===== src/rtl/dsp_seq_pkg.sv =====
// rtl/dsp_seq_pkg.sv - shared widths, defaults and FSM encoding for the DSP command sequencer
package dsp_seq_pkg;

  localparam int OPND_W          = 18;
  localparam int C_W             = 48;
  localparam int OPMODE_W        = 8;
  localparam int LATENCY_DEFAULT = 4;
  localparam int DEPTH_DEFAULT   = 4;

  localparam logic [OPMODE_W-1:0] OPMODE_BUBBLE = 8'h00;

  typedef enum logic [1:0] {
    ST_FLUSH = 2'd0,
    ST_RUN   = 2'd1,
    ST_DRAIN = 2'd2
  } seq_state_e;

  typedef struct packed {
    logic           carryout;
    logic [C_W-1:0] p;
  } dsp_res_t;

endpackage


===== src/rtl/dsp_seq_if.sv =====
// rtl/dsp_seq_if.sv - command, DSP-slice and result signals of the sequencer
// master is the environment side, slave is the sequencer side.
interface dsp_seq_if;
  import dsp_seq_pkg::*;

  logic                CMD_VALID;
  logic                CMD_READY;
  logic [OPND_W-1:0]   CMD_A;
  logic [OPND_W-1:0]   CMD_B;
  logic [OPND_W-1:0]   CMD_D;
  logic [C_W-1:0]      CMD_C;
  logic [OPMODE_W-1:0] CMD_OPMODE;
  logic                CMD_CARRYIN;
  logic                FLUSH_REQ;

  logic [OPND_W-1:0]   DSP_A;
  logic [OPND_W-1:0]   DSP_B;
  logic [OPND_W-1:0]   DSP_D;
  logic [C_W-1:0]      DSP_C;
  logic [OPMODE_W-1:0] DSP_OPMODE;
  logic                DSP_CARRYIN;
  logic                DSP_CE;
  logic                DSP_RST;
  logic [C_W-1:0]      DSP_P;
  logic                DSP_CARRYOUT;

  logic                RES_VALID;
  logic                RES_READY;
  logic [C_W-1:0]      RES_P;
  logic                RES_CARRYOUT;

  modport master (
    output CMD_VALID, CMD_A, CMD_B, CMD_D, CMD_C, CMD_OPMODE, CMD_CARRYIN, FLUSH_REQ,
    output DSP_P, DSP_CARRYOUT, RES_READY,
    input  CMD_READY, DSP_A, DSP_B, DSP_D, DSP_C, DSP_OPMODE, DSP_CARRYIN, DSP_CE, DSP_RST,
    input  RES_VALID, RES_P, RES_CARRYOUT
  );

  modport slave (
    input  CMD_VALID, CMD_A, CMD_B, CMD_D, CMD_C, CMD_OPMODE, CMD_CARRYIN, FLUSH_REQ,
    input  DSP_P, DSP_CARRYOUT, RES_READY,
    output CMD_READY, DSP_A, DSP_B, DSP_D, DSP_C, DSP_OPMODE, DSP_CARRYIN, DSP_CE, DSP_RST,
    output RES_VALID, RES_P, RES_CARRYOUT
  );

endinterface


===== src/rtl/dsp_seq_res_fifo.sv =====
// rtl/dsp_seq_res_fifo.sv - result FIFO; a pop frees the slot so push+pop at full is accepted
module dsp_seq_res_fifo
  import dsp_seq_pkg::*;
#(
  parameter  int DEPTH = DEPTH_DEFAULT,
  localparam int AW    = (DEPTH > 1) ? $clog2(DEPTH) : 1,
  localparam int CW    = $clog2(DEPTH + 1)
) (
  input  logic          clk,
  input  logic          rst,
  input  logic          push,
  input  dsp_res_t      push_data,
  input  logic          pop,
  output dsp_res_t      head,
  output logic          empty,
  output logic [CW-1:0] count
);

  dsp_res_t      mem_q [DEPTH];
  dsp_res_t      mem_d [DEPTH];
  logic [AW-1:0] wr_ptr_q, wr_ptr_d;
  logic [AW-1:0] rd_ptr_q, rd_ptr_d;
  logic [CW-1:0] count_q, count_d;
  logic          full;
  logic          do_push;
  logic          do_pop;

  function automatic logic [AW-1:0] ptr_inc(input logic [AW-1:0] ptr);
    return (ptr == AW'(DEPTH - 1)) ? '0 : ptr + AW'(1);
  endfunction

  always_comb begin
    empty    = (count_q == '0);
    full     = (count_q == CW'(DEPTH));
    do_pop   = pop && !empty;
    do_push  = push && (!full || do_pop);
    mem_d    = mem_q;
    wr_ptr_d = wr_ptr_q;
    rd_ptr_d = rd_ptr_q;
    count_d  = count_q;
    if (do_push) begin
      mem_d[wr_ptr_q] = push_data;
      wr_ptr_d        = ptr_inc(wr_ptr_q);
    end
    if (do_pop) begin
      rd_ptr_d = ptr_inc(rd_ptr_q);
    end
    case ({do_push, do_pop})
      2'b10:   count_d = count_q + CW'(1);
      2'b01:   count_d = count_q - CW'(1);
      default: count_d = count_q;
    endcase
    head  = mem_q[rd_ptr_q];
    count = count_q;
  end

  always_ff @(posedge clk) begin
    if (rst) begin
      mem_q    <= '{default: '0};
      wr_ptr_q <= '0;
      rd_ptr_q <= '0;
      count_q  <= '0;
    end else begin
      mem_q    <= mem_d;
      wr_ptr_q <= wr_ptr_d;
      rd_ptr_q <= rd_ptr_d;
      count_q  <= count_d;
    end
  end

endmodule


===== src/rtl/dsp_cmd_sequencer.sv =====
// rtl/dsp_cmd_sequencer.sv - issues commands into a pipelined DSP slice and buffers tagged results
// Optional DSP_SEQ_PERF_EN enables the issue/stall counters; otherwise they read 0.
module dsp_cmd_sequencer
  import dsp_seq_pkg::*;
#(
  parameter int LATENCY = LATENCY_DEFAULT,
  parameter int DEPTH   = DEPTH_DEFAULT
) (
  input  logic        CLK,
  input  logic        RST,
  dsp_seq_if.slave    bus,
  output logic [31:0] PERF_ISSUED,
  output logic [31:0] PERF_STALL
);

  localparam int CW = $clog2(DEPTH + 1);
  localparam int SW = CW + 1;
  localparam int FW = $clog2(LATENCY + 1);

  seq_state_e          state_q, state_d;
  logic [FW-1:0]       flush_cnt_q, flush_cnt_d;
  logic [CW-1:0]       inflight_q, inflight_d;
  logic [LATENCY-1:0]  tag_q, tag_d;
  logic                dsp_vld_q, dsp_vld_d;
  logic [OPND_W-1:0]   dsp_a_q, dsp_a_d;
  logic [OPND_W-1:0]   dsp_b_q, dsp_b_d;
  logic [OPND_W-1:0]   dsp_d_q, dsp_d_d;
  logic [C_W-1:0]      dsp_c_q, dsp_c_d;
  logic [OPMODE_W-1:0] dsp_opmode_q, dsp_opmode_d;
  logic                dsp_carryin_q, dsp_carryin_d;

  logic                cmd_ready;
  logic                credit_ok;
  logic                fire;
  logic                res_push;
  dsp_res_t            res_in;
  dsp_res_t            res_head;
  logic                fifo_empty;
  logic [CW-1:0]       fifo_count;

  // Credits cover both results still in the DSP pipe and those already buffered.
  assign credit_ok = (SW'(inflight_q) + SW'(fifo_count)) < SW'(DEPTH);

  always_comb begin
    state_d     = state_q;
    flush_cnt_d = flush_cnt_q;
    cmd_ready   = 1'b0;
    case (state_q)
      ST_FLUSH: begin
        if (flush_cnt_q == FW'(LATENCY)) begin
          state_d     = ST_RUN;
          flush_cnt_d = '0;
        end else begin
          flush_cnt_d = flush_cnt_q + FW'(1);
        end
      end
      ST_RUN: begin
        cmd_ready = credit_ok;
        if (bus.FLUSH_REQ) begin
          state_d = ST_DRAIN;
        end
      end
      ST_DRAIN: begin
        if (inflight_q == '0) begin
          state_d     = ST_FLUSH;
          flush_cnt_d = '0;
        end
      end
      default: begin
        state_d     = ST_FLUSH;
        flush_cnt_d = '0;
      end
    endcase
  end

  always_comb begin
    fire          = bus.CMD_VALID && cmd_ready;
    dsp_vld_d     = fire;
    dsp_a_d       = fire ? bus.CMD_A       : '0;
    dsp_b_d       = fire ? bus.CMD_B       : '0;
    dsp_d_d       = fire ? bus.CMD_D       : '0;
    dsp_c_d       = fire ? bus.CMD_C       : '0;
    dsp_opmode_d  = fire ? bus.CMD_OPMODE  : OPMODE_BUBBLE;
    dsp_carryin_d = fire ? bus.CMD_CARRYIN : 1'b0;

    // The tag follows the operand out of the DSP_* register, so it exits exactly when P is valid.
    tag_d    = tag_q << 1;
    tag_d[0] = dsp_vld_q;
    res_push = tag_q[LATENCY-1];

    res_in.p        = bus.DSP_P;
    res_in.carryout = bus.DSP_CARRYOUT;

    case ({fire, res_push})
      2'b10:   inflight_d = inflight_q + CW'(1);
      2'b01:   inflight_d = inflight_q - CW'(1);
      default: inflight_d = inflight_q;
    endcase
  end

  always_ff @(posedge CLK) begin
    if (RST) begin
      state_q       <= ST_FLUSH;
      flush_cnt_q   <= '0;
      inflight_q    <= '0;
      tag_q         <= '0;
      dsp_vld_q     <= 1'b0;
      dsp_a_q       <= '0;
      dsp_b_q       <= '0;
      dsp_d_q       <= '0;
      dsp_c_q       <= '0;
      dsp_opmode_q  <= OPMODE_BUBBLE;
      dsp_carryin_q <= 1'b0;
    end else begin
      state_q       <= state_d;
      flush_cnt_q   <= flush_cnt_d;
      inflight_q    <= inflight_d;
      tag_q         <= tag_d;
      dsp_vld_q     <= dsp_vld_d;
      dsp_a_q       <= dsp_a_d;
      dsp_b_q       <= dsp_b_d;
      dsp_d_q       <= dsp_d_d;
      dsp_c_q       <= dsp_c_d;
      dsp_opmode_q  <= dsp_opmode_d;
      dsp_carryin_q <= dsp_carryin_d;
    end
  end

  dsp_seq_res_fifo #(
    .DEPTH (DEPTH)
  ) u_res_fifo (
    .clk       (CLK),
    .rst       (RST),
    .push      (res_push),
    .push_data (res_in),
    .pop       (bus.RES_READY),
    .head      (res_head),
    .empty     (fifo_empty),
    .count     (fifo_count)
  );

  assign bus.CMD_READY    = cmd_ready;
  assign bus.DSP_A        = dsp_a_q;
  assign bus.DSP_B        = dsp_b_q;
  assign bus.DSP_D        = dsp_d_q;
  assign bus.DSP_C        = dsp_c_q;
  assign bus.DSP_OPMODE   = dsp_opmode_q;
  assign bus.DSP_CARRYIN  = dsp_carryin_q;
  assign bus.DSP_CE       = (state_q != ST_FLUSH);
  assign bus.DSP_RST      = (state_q == ST_FLUSH);
  assign bus.RES_VALID    = !fifo_empty;
  assign bus.RES_P        = res_head.p;
  assign bus.RES_CARRYOUT = res_head.carryout;

`ifdef DSP_SEQ_PERF_EN
  logic [31:0] perf_issued_q, perf_issued_d;
  logic [31:0] perf_stall_q, perf_stall_d;

  always_comb begin
    perf_issued_d = perf_issued_q + {31'b0, fire};
    perf_stall_d  = perf_stall_q +
                    {31'b0, (state_q == ST_RUN) && bus.CMD_VALID && !cmd_ready};
  end

  always_ff @(posedge CLK) begin
    if (RST) begin
      perf_issued_q <= '0;
      perf_stall_q  <= '0;
    end else begin
      perf_issued_q <= perf_issued_d;
      perf_stall_q  <= perf_stall_d;
    end
  end

  assign PERF_ISSUED = perf_issued_q;
  assign PERF_STALL  = perf_stall_q;
`else
  assign PERF_ISSUED = '0;
  assign PERF_STALL  = '0;
`endif

endmodule


===== src/flat_wrapper.sv =====
// flat-port wrapper written by rule: the top's interface ports become plain ports
module dsp_cmd_sequencer_flat import dsp_seq_pkg::*;
#(
  parameter int LATENCY = LATENCY_DEFAULT,
  parameter int DEPTH   = DEPTH_DEFAULT
)
  (CLK, RST, PERF_ISSUED, PERF_STALL, bus_CMD_VALID, bus_CMD_A, bus_CMD_B, bus_CMD_D, bus_CMD_C, bus_CMD_OPMODE, bus_CMD_CARRYIN, bus_FLUSH_REQ, bus_DSP_P, bus_DSP_CARRYOUT, bus_RES_READY, bus_CMD_READY, bus_DSP_A, bus_DSP_B, bus_DSP_D, bus_DSP_C, bus_DSP_OPMODE, bus_DSP_CARRYIN, bus_DSP_CE, bus_DSP_RST, bus_RES_VALID, bus_RES_P, bus_RES_CARRYOUT);
  dsp_seq_if bus_i ();
  input  logic CLK;
  input  logic RST;
  output logic [31:0] PERF_ISSUED;
  output logic [31:0] PERF_STALL;
  input wire logic [$bits(bus_i.CMD_VALID)-1:0] bus_CMD_VALID;
  input wire logic [$bits(bus_i.CMD_A)-1:0] bus_CMD_A;
  input wire logic [$bits(bus_i.CMD_B)-1:0] bus_CMD_B;
  input wire logic [$bits(bus_i.CMD_D)-1:0] bus_CMD_D;
  input wire logic [$bits(bus_i.CMD_C)-1:0] bus_CMD_C;
  input wire logic [$bits(bus_i.CMD_OPMODE)-1:0] bus_CMD_OPMODE;
  input wire logic [$bits(bus_i.CMD_CARRYIN)-1:0] bus_CMD_CARRYIN;
  input wire logic [$bits(bus_i.FLUSH_REQ)-1:0] bus_FLUSH_REQ;
  input wire logic [$bits(bus_i.DSP_P)-1:0] bus_DSP_P;
  input wire logic [$bits(bus_i.DSP_CARRYOUT)-1:0] bus_DSP_CARRYOUT;
  input wire logic [$bits(bus_i.RES_READY)-1:0] bus_RES_READY;
  output wire logic [$bits(bus_i.CMD_READY)-1:0] bus_CMD_READY;
  output wire logic [$bits(bus_i.DSP_A)-1:0] bus_DSP_A;
  output wire logic [$bits(bus_i.DSP_B)-1:0] bus_DSP_B;
  output wire logic [$bits(bus_i.DSP_D)-1:0] bus_DSP_D;
  output wire logic [$bits(bus_i.DSP_C)-1:0] bus_DSP_C;
  output wire logic [$bits(bus_i.DSP_OPMODE)-1:0] bus_DSP_OPMODE;
  output wire logic [$bits(bus_i.DSP_CARRYIN)-1:0] bus_DSP_CARRYIN;
  output wire logic [$bits(bus_i.DSP_CE)-1:0] bus_DSP_CE;
  output wire logic [$bits(bus_i.DSP_RST)-1:0] bus_DSP_RST;
  output wire logic [$bits(bus_i.RES_VALID)-1:0] bus_RES_VALID;
  output wire logic [$bits(bus_i.RES_P)-1:0] bus_RES_P;
  output wire logic [$bits(bus_i.RES_CARRYOUT)-1:0] bus_RES_CARRYOUT;
  assign bus_i.CMD_VALID = bus_CMD_VALID;
  assign bus_i.CMD_A = bus_CMD_A;
  assign bus_i.CMD_B = bus_CMD_B;
  assign bus_i.CMD_D = bus_CMD_D;
  assign bus_i.CMD_C = bus_CMD_C;
  assign bus_i.CMD_OPMODE = bus_CMD_OPMODE;
  assign bus_i.CMD_CARRYIN = bus_CMD_CARRYIN;
  assign bus_i.FLUSH_REQ = bus_FLUSH_REQ;
  assign bus_i.DSP_P = bus_DSP_P;
  assign bus_i.DSP_CARRYOUT = bus_DSP_CARRYOUT;
  assign bus_i.RES_READY = bus_RES_READY;
  assign bus_CMD_READY = bus_i.CMD_READY;
  assign bus_DSP_A = bus_i.DSP_A;
  assign bus_DSP_B = bus_i.DSP_B;
  assign bus_DSP_D = bus_i.DSP_D;
  assign bus_DSP_C = bus_i.DSP_C;
  assign bus_DSP_OPMODE = bus_i.DSP_OPMODE;
  assign bus_DSP_CARRYIN = bus_i.DSP_CARRYIN;
  assign bus_DSP_CE = bus_i.DSP_CE;
  assign bus_DSP_RST = bus_i.DSP_RST;
  assign bus_RES_VALID = bus_i.RES_VALID;
  assign bus_RES_P = bus_i.RES_P;
  assign bus_RES_CARRYOUT = bus_i.RES_CARRYOUT;
  dsp_cmd_sequencer #(.LATENCY(LATENCY), .DEPTH(DEPTH)) u_core (.CLK(CLK), .RST(RST), .bus(bus_i), .PERF_ISSUED(PERF_ISSUED), .PERF_STALL(PERF_STALL));
endmodule

===== config.mk =====
export PLATFORM = asap7
export DESIGN_NAME = dsp_cmd_sequencer_flat
export DESIGN_NICKNAME = d
export VERILOG_FILES = /design/src/rtl/dsp_seq_pkg.sv /design/src/rtl/dsp_seq_if.sv /design/src/rtl/dsp_seq_res_fifo.sv /design/src/rtl/dsp_cmd_sequencer.sv /design/src/flat_wrapper.sv
export SDC_FILE = /design/constraint.sdc
export NUM_CORES = 1
export LEC_CHECK = 0
export BUFFER_PORTS_ARGS = -buffer_cell BUFx2_ASAP7_75t_R
export CAP_MARGIN = 20
export CORE_MARGIN = 0.5
export CORE_UTILIZATION = 50
export CORNER = TC
export CTS_CLUSTER_SIZE = 20
export DETAILED_ROUTE_END_ITERATION = 8
export PLACE_DENSITY = 0.86
export SETUP_SLACK_MARGIN = 5.0
export SLEW_MARGIN = 5
export SYNTH_ARGS = -nofsm -noshare
export SYNTH_HDL_FRONTEND = slang
export SYNTH_SLANG_ARGS = --single-unit

===== constraint.sdc =====
# times in ps, capacitances in fF
create_clock -name CLK -period 385 [get_ports CLK]
set_input_delay 115.5 -clock CLK [delete_from_list [all_inputs] [get_ports CLK]]
set_output_delay 115.5 -clock CLK [all_outputs]
set_load 1 [all_outputs]

==> results.cfg, run 1 <==
[power]
p_switching_mw = 0.399
clkPwrFrac = 0.440
vdd_drop_max_v = 0.00355
intPower_mw = 1.53
swShare = 0.206
power_mw = 1.93
power_frac_seq = 0.525
p_leak_nw = 276
powerDensity_nw_per_um2 = 8000
pwr-share-comb = 0.035

[floorplan]
start_util = 0.504
io_pins = 393
row_count = 75
die_h_um = 21.3
core_um2 = 410
dieArea_um2 = 455
die_w_um = 21.3

[status]
violations = setup timing
status = finished, violations left

[layout]
fin_cells = 2004
layout.nets = 1993
final_cell_mix = DFFHQNx1 (326), BUFx2 (294), NAND2x1 (254), OA211x2 (251), INVx1 (175)
drive_gt1_frac = 0.478
fill_cells = 1737
layout_commonest_cell = DFFHQNx1
final_area_um2 = 242
regArea_um2 = 95.4
multi_input_area_um2 = 87.6
fin_util = 0.589
diodes = 0
syn_to_final_growth_pct = 17.0

[critical_path]
cp.arrival_ps = 325
cp_slowest_cell = DFFHQNx3
crit_path_start_kind = flip-flop
critical-path-max-stage-delay_ps = 70
critPathRequiredTime_ps = 270
crit_chain = BUFx6f, BUFx16f, NAND2x1, OA211x2, AO21x1, BUFx3
crit_type = reg -> out
critPathCaptureType = output port
path_delay_family = buffers and inverters
crit_buf_inv = 3
critPathMaxFanout = 14

[place]
placedCellCount = 1923
gp_congestion = 0.594
preCtsSetupSlack_ps = 20.9
place_area_um2 = 227
port_buffers = 328
dp_hpwl_mm = 2.83

[sta]
setup_viol = 50
drv_slew = 0
rsz0062_at_grt = true
skew_ps = 9.10
slew_headroom = 0.328
fmax_ghz = 2.27
setup_slack_ps = -55.6
tightest_slew_ps = 215
holdWs_ps = 34.1
final.setup.tns_ps = -2339
hold_violations = 0
period_needed_ps = 441
period_share = 1.14

[synthesis]
synthArstFlopShare = 0
seq_area_frac_synth = 0.462
yosys.cell_types.count = 33
yosys.area.top_type = DFFHQNx1
synthTopCellsByArea = DFFHQNx1 (46%), OA211x2 (14%), NAND2x1 (11%), AND2x4 (5.7%), BUFx2 (4.8%)
ys_ff_latch = 327
syn_area_per_cell_um2 = 0.136
yosys.area.top_type_share = 0.462
syn_inst = 1520
syn_area_um2 = 207
synth_warnings = 1
synth_ff_type = DFFHQNx1

[clocking]
cts.reportedPaths.clkPinSlew_ps = 16
cts_root_buffer = BUFx4
cts_tree = done
insertion_delay_ps = 101
clockBufferDepth = 3
clock-sinks = 327
hold_buffers = 0
cts_buffers = 39
htree_levels = 2

[global_routing]
grt_pass1_vias = 13400
grt_use_total = 0.112
grt_pass1_wl_mm = 6.64
grt_overflow_total = 0
grt_max_degree = 125

[routing]
wl_m4_um = 658
antenna_left = 0
drt_pass1_iterations = 4
drtIter0Drc = 335
wl_per_cell_um = 2.14
vias = 14000
drt-m2-wl_mm = 1.41
via_per_inst = 7.01
drc_errors = 0
wl_m3_mm = 2.06
routed_wirelength_mm = 4.28

[flow_run]
maxCapViolations = 0

[hold_path]
hold_class = in -> reg
[sequential cells by signal, summed over array words and instances (netlist names), 2 cells and up]
name                        flops
u_core.u_res_fifo.mem_q       196
u_core.bus.DSP_C               48
u_core.bus.DSP_A               18
u_core.bus.DSP_B               18
u_core.bus.DSP_D               18
u_core.bus.DSP_OPMODE           8
u_core.tag_q                    4
u_core.flush_cnt_q              3
u_core.inflight_q               3
u_core.u_res_fifo.count         3
u_core.state_q                  2
u_core.u_res_fifo.rd_ptr_q      2
u_core.u_res_fifo.wr_ptr_q      2
[power by group through the flow]
stage	Clock, mW	Sequential [mW]	Combinational (mW)
2_1_floorplan	0	1.05	0.0371
3_3_place_gp	0	1.05	0.0657
3_5_place_dp	0	1.05	0.0666
4_1_cts	0.856	1.02	0.0671
5_1_grt	0.888	1.01	0.0714
6_report	0.851	1.01	0.0682
[path summary, 6_finish.rpt]
check | depth (start not counted) | endpoint | slack (ps) | startpoint
max reg2reg | 6 | u_core.u_res_fifo.mem_q[41] | 45 | u_core.u_res_fifo.count[0]
max | 6 | bus_RES_P[37] | -56 | u_core.u_res_fifo.rd_ptr_q[0]
min | 2 | u_core.bus.DSP_B[7] | 34 | bus_CMD_B[7]
min reg2reg | 1 | u_core.tag_q[2] | 47 | u_core.tag_q[1]
[repair_timing]
action / CTS / global route
cloned: 8 / 2
setup endpoints to repair: 51 / 52
setup buffers: 2 / 2
pin swaps: 0 / 3
gates resized for setup: 69 / 6
[cells in the mapped netlist, types with 6 or more instances]
| cell type | instances |
|---|---|
| AND2x2 | 39 |
| AND2x4 | 81 |
| AND4x1 | 6 |
| AO21x1 | 58 |
| BUFx12f | 9 |
| BUFx2 | 137 |
| BUFx3 | 22 |
| BUFx4f | 8 |
| DFFHQNx1 | 327 |
| INVx1 | 178 |
| NAND2x1 | 255 |
| NOR2x1 | 9 |
| OA211x2 | 251 |
| OAI21x1 | 53 |
| OR2x2 | 49 |
| OR3x1 | 8 |
[metal layers]
layer / global-route usage / up-vias / part of all wire
M7: 0 / - / 0
M6: 0 / 0 / 0
M5: 0.0301 / 0 / 0.035
M4: 0.0647 / 224 / 0.15
M3: 0.223 / 1107 / 0.48
M2: 0.229 / 7280 / 0.33
M1: - / 5438 / -
[logic make-up (layout without fill, tap and decap cells)]
family	count (synthesis)	count (layout)	synth area share
simple gates	459	459	0.219
xor+xnor	6	6	0.00466
compound gates	368	368	0.200
flops	327	327	0.462
other cells	1	64	0.000212
buf+inv	359	630	0.115
[cell type report]
class	count	area share
tap	150	0.0181
multi-input combinational	833	0.362
timing repair buffer	384	0.138
clock inverter	4	0.00121
inverter	179	0.0330
sequential	327	0.395
tie	64	0.0116
clock buffer	63	0.0412
[worst reg2reg max path: cells and delay by family (launching register included)]
family	cells	stage delay [ps]
flops	1	78
simple gates	3	143
compound gates	2	64
buf+inv	1	37
Power figures use the tool's default switching activity.
==> inputs of run 2 (changes only) <==
--- a/config.mk
+++ b/config.mk
@@ -13,6 +13,7 @@
 export CTS_CLUSTER_SIZE = 20
 export DETAILED_ROUTE_END_ITERATION = 8
 export PLACE_DENSITY = 0.86
+export RECOVER_POWER = 25
 export SETUP_SLACK_MARGIN = 5.0
 export SLEW_MARGIN = 5
 export SYNTH_ARGS = -nofsm -noshare
==> results.cfg, run 2 (synthesized netlist as in run 1, its figures left out) <==
[status]
status = finished, violations left
violations = setup timing

[floorplan]
die_h_um = 21.3
io_pins = 393
dieArea_um2 = 455
row_count = 75
start_util = 0.504
core_um2 = 410
die_w_um = 21.3

[critical_path]
cp.arrival_ps = 322
cp_slowest_cell = DFFHQNx3
crit_path_start_kind = flip-flop
worstSetupStartpoint = u_core.u_res_fifo.rd_ptr_q[0]
r2r_start = u_core.u_res_fifo.count[1]
critPathMaxFanout = 14
critPathCaptureType = output port
critical-path-max-stage-delay_ps = 70
crit_chain = BUFx6f, BUFx16f, NAND2x1, OA211x2, AO21x1, BUFx3
crit_type = reg -> out
critPathRequiredTime_ps = 270

[clocking]
cts_root_buffer = BUFx4
clock-sinks = 327
clockBufferDepth = 3
cts_buffers = 39
cts.reportedPaths.clkPinSlew_ps = 16
cts_tree = done
hold_buffers = 0
htree_levels = 2
insertion_delay_ps = 101

[routing]
wl_per_cell_um = 2.14
via_per_inst = 7.01
drc_errors = 0
vias = 14000
antenna_left = 0
routed_wirelength_mm = 4.28
drtIter0Drc = 334
drt_pass1_iterations = 4

[sta]
drv_slew = 0
rsz0062_at_grt = true
setup_viol = 60
slew_headroom = 0.298
setup_slack_ps = -52.3
period_share = 1.14
tightest_slew_ps = 225
hold_violations = 0
period_needed_ps = 437
fmax_ghz = 2.29
skew_ps = 9.16

[layout]
syn_to_final_growth_pct = 16.8
layout_commonest_cell = DFFHQNx1
fin_cells = 2004
layout.nets = 1993
regMostFlops = u_core.u_res_fifo.mem_q
final_cell_mix = DFFHQNx1 (326), BUFx2 (299), NAND2x1 (254), OA211x2 (251), INVx1 (175)
diodes = 0
largest_reg_flops = 196
drive_gt1_frac = 0.477

[hold_path]
min-delay-start = bus_CMD_B[7]
hold_class = in -> reg

[global_routing]
grt_use_total = 0.112
grt_pass1_wl_mm = 6.64
grt_pass1_vias = 13400
grt_max_degree = 125
grt_overflow_total = 0

[power]
vdd_drop_max_v = 0.00354
powerDensity_nw_per_um2 = 8010
p_leak_nw = 275
power_mw = 1.93

[place]
dp_hpwl_mm = 2.83
port_buffers = 328
gp_congestion = 0.594
placedCellCount = 1923

[flow_run]
maxCapViolations = 0
[run 2: worst paths after layout]
path / end / slack (ps) / depth (start not counted)
max: bus_RES_P[37] / -52 / 6
min reg2reg: u_core.tag_q[2] / 47 / 1
min: u_core.bus.DSP_B[7] / 34 / 2
max reg2reg: u_core.bus.DSP_D[16] / -2 / 6
[run 2: metrics by stage]
step / setup slack [ps] / hold slack [ps] / setup TNS, ps / utilization / area [um2]
final: -52.3 / 34.1 / -2342 / 0.589 / 241
after global routing: -65.6 / 23.7 / -3338 / 0.589 / 241
after CTS: -56.7 / 27.8 / -2594 / 0.588 / 241
after detailed placement: 20.9 / 49.2 / 0 / 0.554 / 227
after global placement: 23.3 / 48.9 / 0 / 0.554 / 227
after floorplan: 64.3 / 48.9 / 0 / - / 209
[run 2: cell type report]
type	instances	area (um2)
inverter	179	7.98
tap	150	4.37
clock buffer	63	9.96
timing repair buffer	384	33.1
multi-input combinational	833	87.5
tie	64	2.80
sequential	327	95.4
clock inverter	4	0.292
fill	1742	169
[run 2: where the power goes]
part           leakage (nW)  internal [mW]  switching [mW]  total (mW)
combinational           190         0.0313          0.0365      0.0680
sequential             71.6           1.01         0.00199        1.01
clock                  13.7          0.491           0.360       0.851
total                   275           1.53           0.399        1.93
[run 2: worst max-delay path: cells and delay by family (launching register included)]
kind                   cells  cell delay [ps]
AND/OR/NAND/NOR            1               10
AO/OA/AOI/OAI              2               62
buffers and inverters      3               74
flip-flops                 1               70
[run 2: timing repair]
action | in CTS | in global routing
resized for setup | 69 | 6
setup buffers | 2 | 2
pin swaps | 0 | 3
endpoints found under the setup margin | 51 | 52
cloned | 8 | 2
[run 2: routing by layer]
metal | track usage | part of all wire | routed length, um
M5 | 0.0301 | 0.035 | 149
M2 | 0.229 | 0.33 | 1410
M3 | 0.223 | 0.48 | 2060
M7 | 0 | 0 | 0
M4 | 0.0647 | 0.15 | 657
M6 | 0 | 0 | 0
==> inputs of run 3 (changes only) <==
--- a/config.mk
+++ b/config.mk
@@ -7,9 +7,10 @@
 export LEC_CHECK = 0
 export BUFFER_PORTS_ARGS = -buffer_cell BUFx2_ASAP7_75t_R
 export CAP_MARGIN = 20
-export CORE_MARGIN = 0.5
+export CORE_MARGIN = 1
 export CORE_UTILIZATION = 50
 export CORNER = TC
+export CTS_BUF_LIST = BUFx4_ASAP7_75t_R BUFx8_ASAP7_75t_R
 export CTS_CLUSTER_SIZE = 20
 export DETAILED_ROUTE_END_ITERATION = 8
 export PLACE_DENSITY = 0.86
==> results.cfg, run 3 (synthesized netlist as in run 1, its figures left out) <==
[critical_path]
critPathMaxFanout = 20
crit_path_start_kind = flip-flop
cp.arrival_ps = 322
r2r_start = u_core.u_res_fifo.count[2]
critPathCaptureType = output port
ff2ff_setup_slack_ps = 32
r2r_cells = 7
crit_type = reg -> out
r2r_end = u_core.bus.DSP_A[11]
critPathRequiredTime_ps = 270

[layout]
fin_cells = 1982
layout_commonest_cell = DFFHQNx1
regMostFlops = u_core.u_res_fifo.mem_q
largest_reg_flops = 196
final_cell_mix = DFFHQNx1 (323), BUFx2 (304), OA211x2 (251), NAND2x1 (247), INVx1 (176)
fill_cells = 1786
syn_to_final_growth_pct = 15.7
layout.nets = 1977
final_area_um2 = 239
diodes = 0
drive_gt1_frac = 0.478

[place]
placedCellCount = 1902
place_area_um2 = 225
gp_congestion = 0.592
dp_hpwl_mm = 2.95
port_buffers = 328

[status]
violations = setup timing
status = finished, violations left

[sta]
period_share = 1.14
rsz0062_at_grt = true
setup_slack_ps = -52.8
tightest_slew_ps = 160
slew_headroom = 0.500
skew_ps = 8.31
drv_slew = 0
fmax_ghz = 2.28
holdWs_ps = 34.2
period_needed_ps = 438
hold_violations = 0
setup_viol = 50

[routing]
vias = 14100
antenna_left = 0
drc_errors = 0
drtIter0Drc = 285
drt_pass1_iterations = 4
routed_wirelength_mm = 4.49
wl_per_cell_um = 2.27
via_per_inst = 7.13

[global_routing]
grt_use_total = 0.104
grt_max_degree = 90
grt_overflow_total = 0
grt_pass1_vias = 13300
grt_pass1_wl_mm = 6.79

[floorplan]
die_h_um = 22.3
core_um2 = 405
dieArea_um2 = 498
die_w_um = 22.3
io_pins = 393
start_util = 0.511
row_count = 74

[clocking]
cts_buffers = 39
insertion_delay_ps = 100
clock-sinks = 327
htree_levels = 2
cts_tree = done
cts_root_buffer = BUFx4
clockBufferDepth = 3
cts.reportedPaths.clkPinSlew_ps = 15

[flow_run]
maxCapViolations = 0

[power]
powerDensity_nw_per_um2 = 7790
power_mw = 1.86
vdd_drop_max_v = 0.00295
p_leak_nw = 269

[hold_path]
min-delay-start = bus_CMD_B[16]
worstHoldEndpoint = u_core.bus.DSP_B[16]
hold_class = in -> reg
holdPathStages = 2
run 3: final cells by class:
class / instances / area (um2) / area share
Tap cell: 148 / 4.32 / 0.0181
Sequential cell: 327 / 95.4 / 0.399
Timing Repair Buffer: 368 / 31.3 / 0.131
Clock inverter: 7 / 0.467 / 0.00195
Clock buffer: 56 / 8.63 / 0.0361
Multi-Input combinational cell: 833 / 88.0 / 0.368
Tie cell: 64 / 2.80 / 0.0117
Inverter: 179 / 7.95 / 0.0333
run 3: routing by layer:
metal	wire [um]	track usage	vias to the layer above	part of all wire
M1	-	-	5402	-
M2	1450	0.206	7325	0.32
M3	2020	0.196	1131	0.45
M4	751	0.0721	273	0.17
M5	267	0.0420	0	0.059
M6	0	0	0	0
M7	0	0	-	0
run 3: metrics by stage:
stage	setup WS (ps)	TNS (ps)	utilization
floorplan	64.3	0	-
global placement	34.2	0	0.557
detailed placement	32.6	0	0.557
CTS	-52.9	-2409	0.584
global route	-67.3	-3147	0.591
finish	-52.8	-2374	0.591
run 3: repair_timing:
item | 4_1_cts | 5_1_grt
pin swaps | 2 | 15
endpoints found under the setup margin | 51 | 51
gates resized for setup | 30 | 46
gates cloned | 1 | 6
hold buffers | 0 | 0
setup buffers | 7 | 4
run 3: worst max-delay path: stages (launching register included):
cell      delay, ps
DFFHQNx3         70
BUFx12f          26
BUFx12f          23
NAND2x1          12
OA211x2          36
AO21x1           23
BUFx2            21
run 3: report_power, final:
part	internal (mW)	leakage [nW]	switching, mW
sequential	1.01	71.8	0.00203
clock	0.428	11.9	0.349
combinational	0.0316	185	0.0364
total	1.47	269	0.388
run 3: worst max-delay path by stage:
stage / startpoint / to / slack (ps) / depth (start not counted)
after floorplan: u_core.u_res_fifo.rd_ptr_q[1] / bus_RES_P[18] / 64 / 5
final: u_core.u_res_fifo.rd_ptr_q[0] / bus_RES_P[24] / -53 / 6
after CTS: u_core.u_res_fifo.rd_ptr_q[0] / bus_RES_P[30] / -53 / 6
after global placement: u_core.u_res_fifo.rd_ptr_q[0] / bus_RES_P[37] / 34 / 5
after detailed placement: u_core.u_res_fifo.rd_ptr_q[0] / bus_RES_P[37] / 33 / 5
after global routing: u_core.u_res_fifo.rd_ptr_q[0] / bus_RES_P[11] / -67 / 6
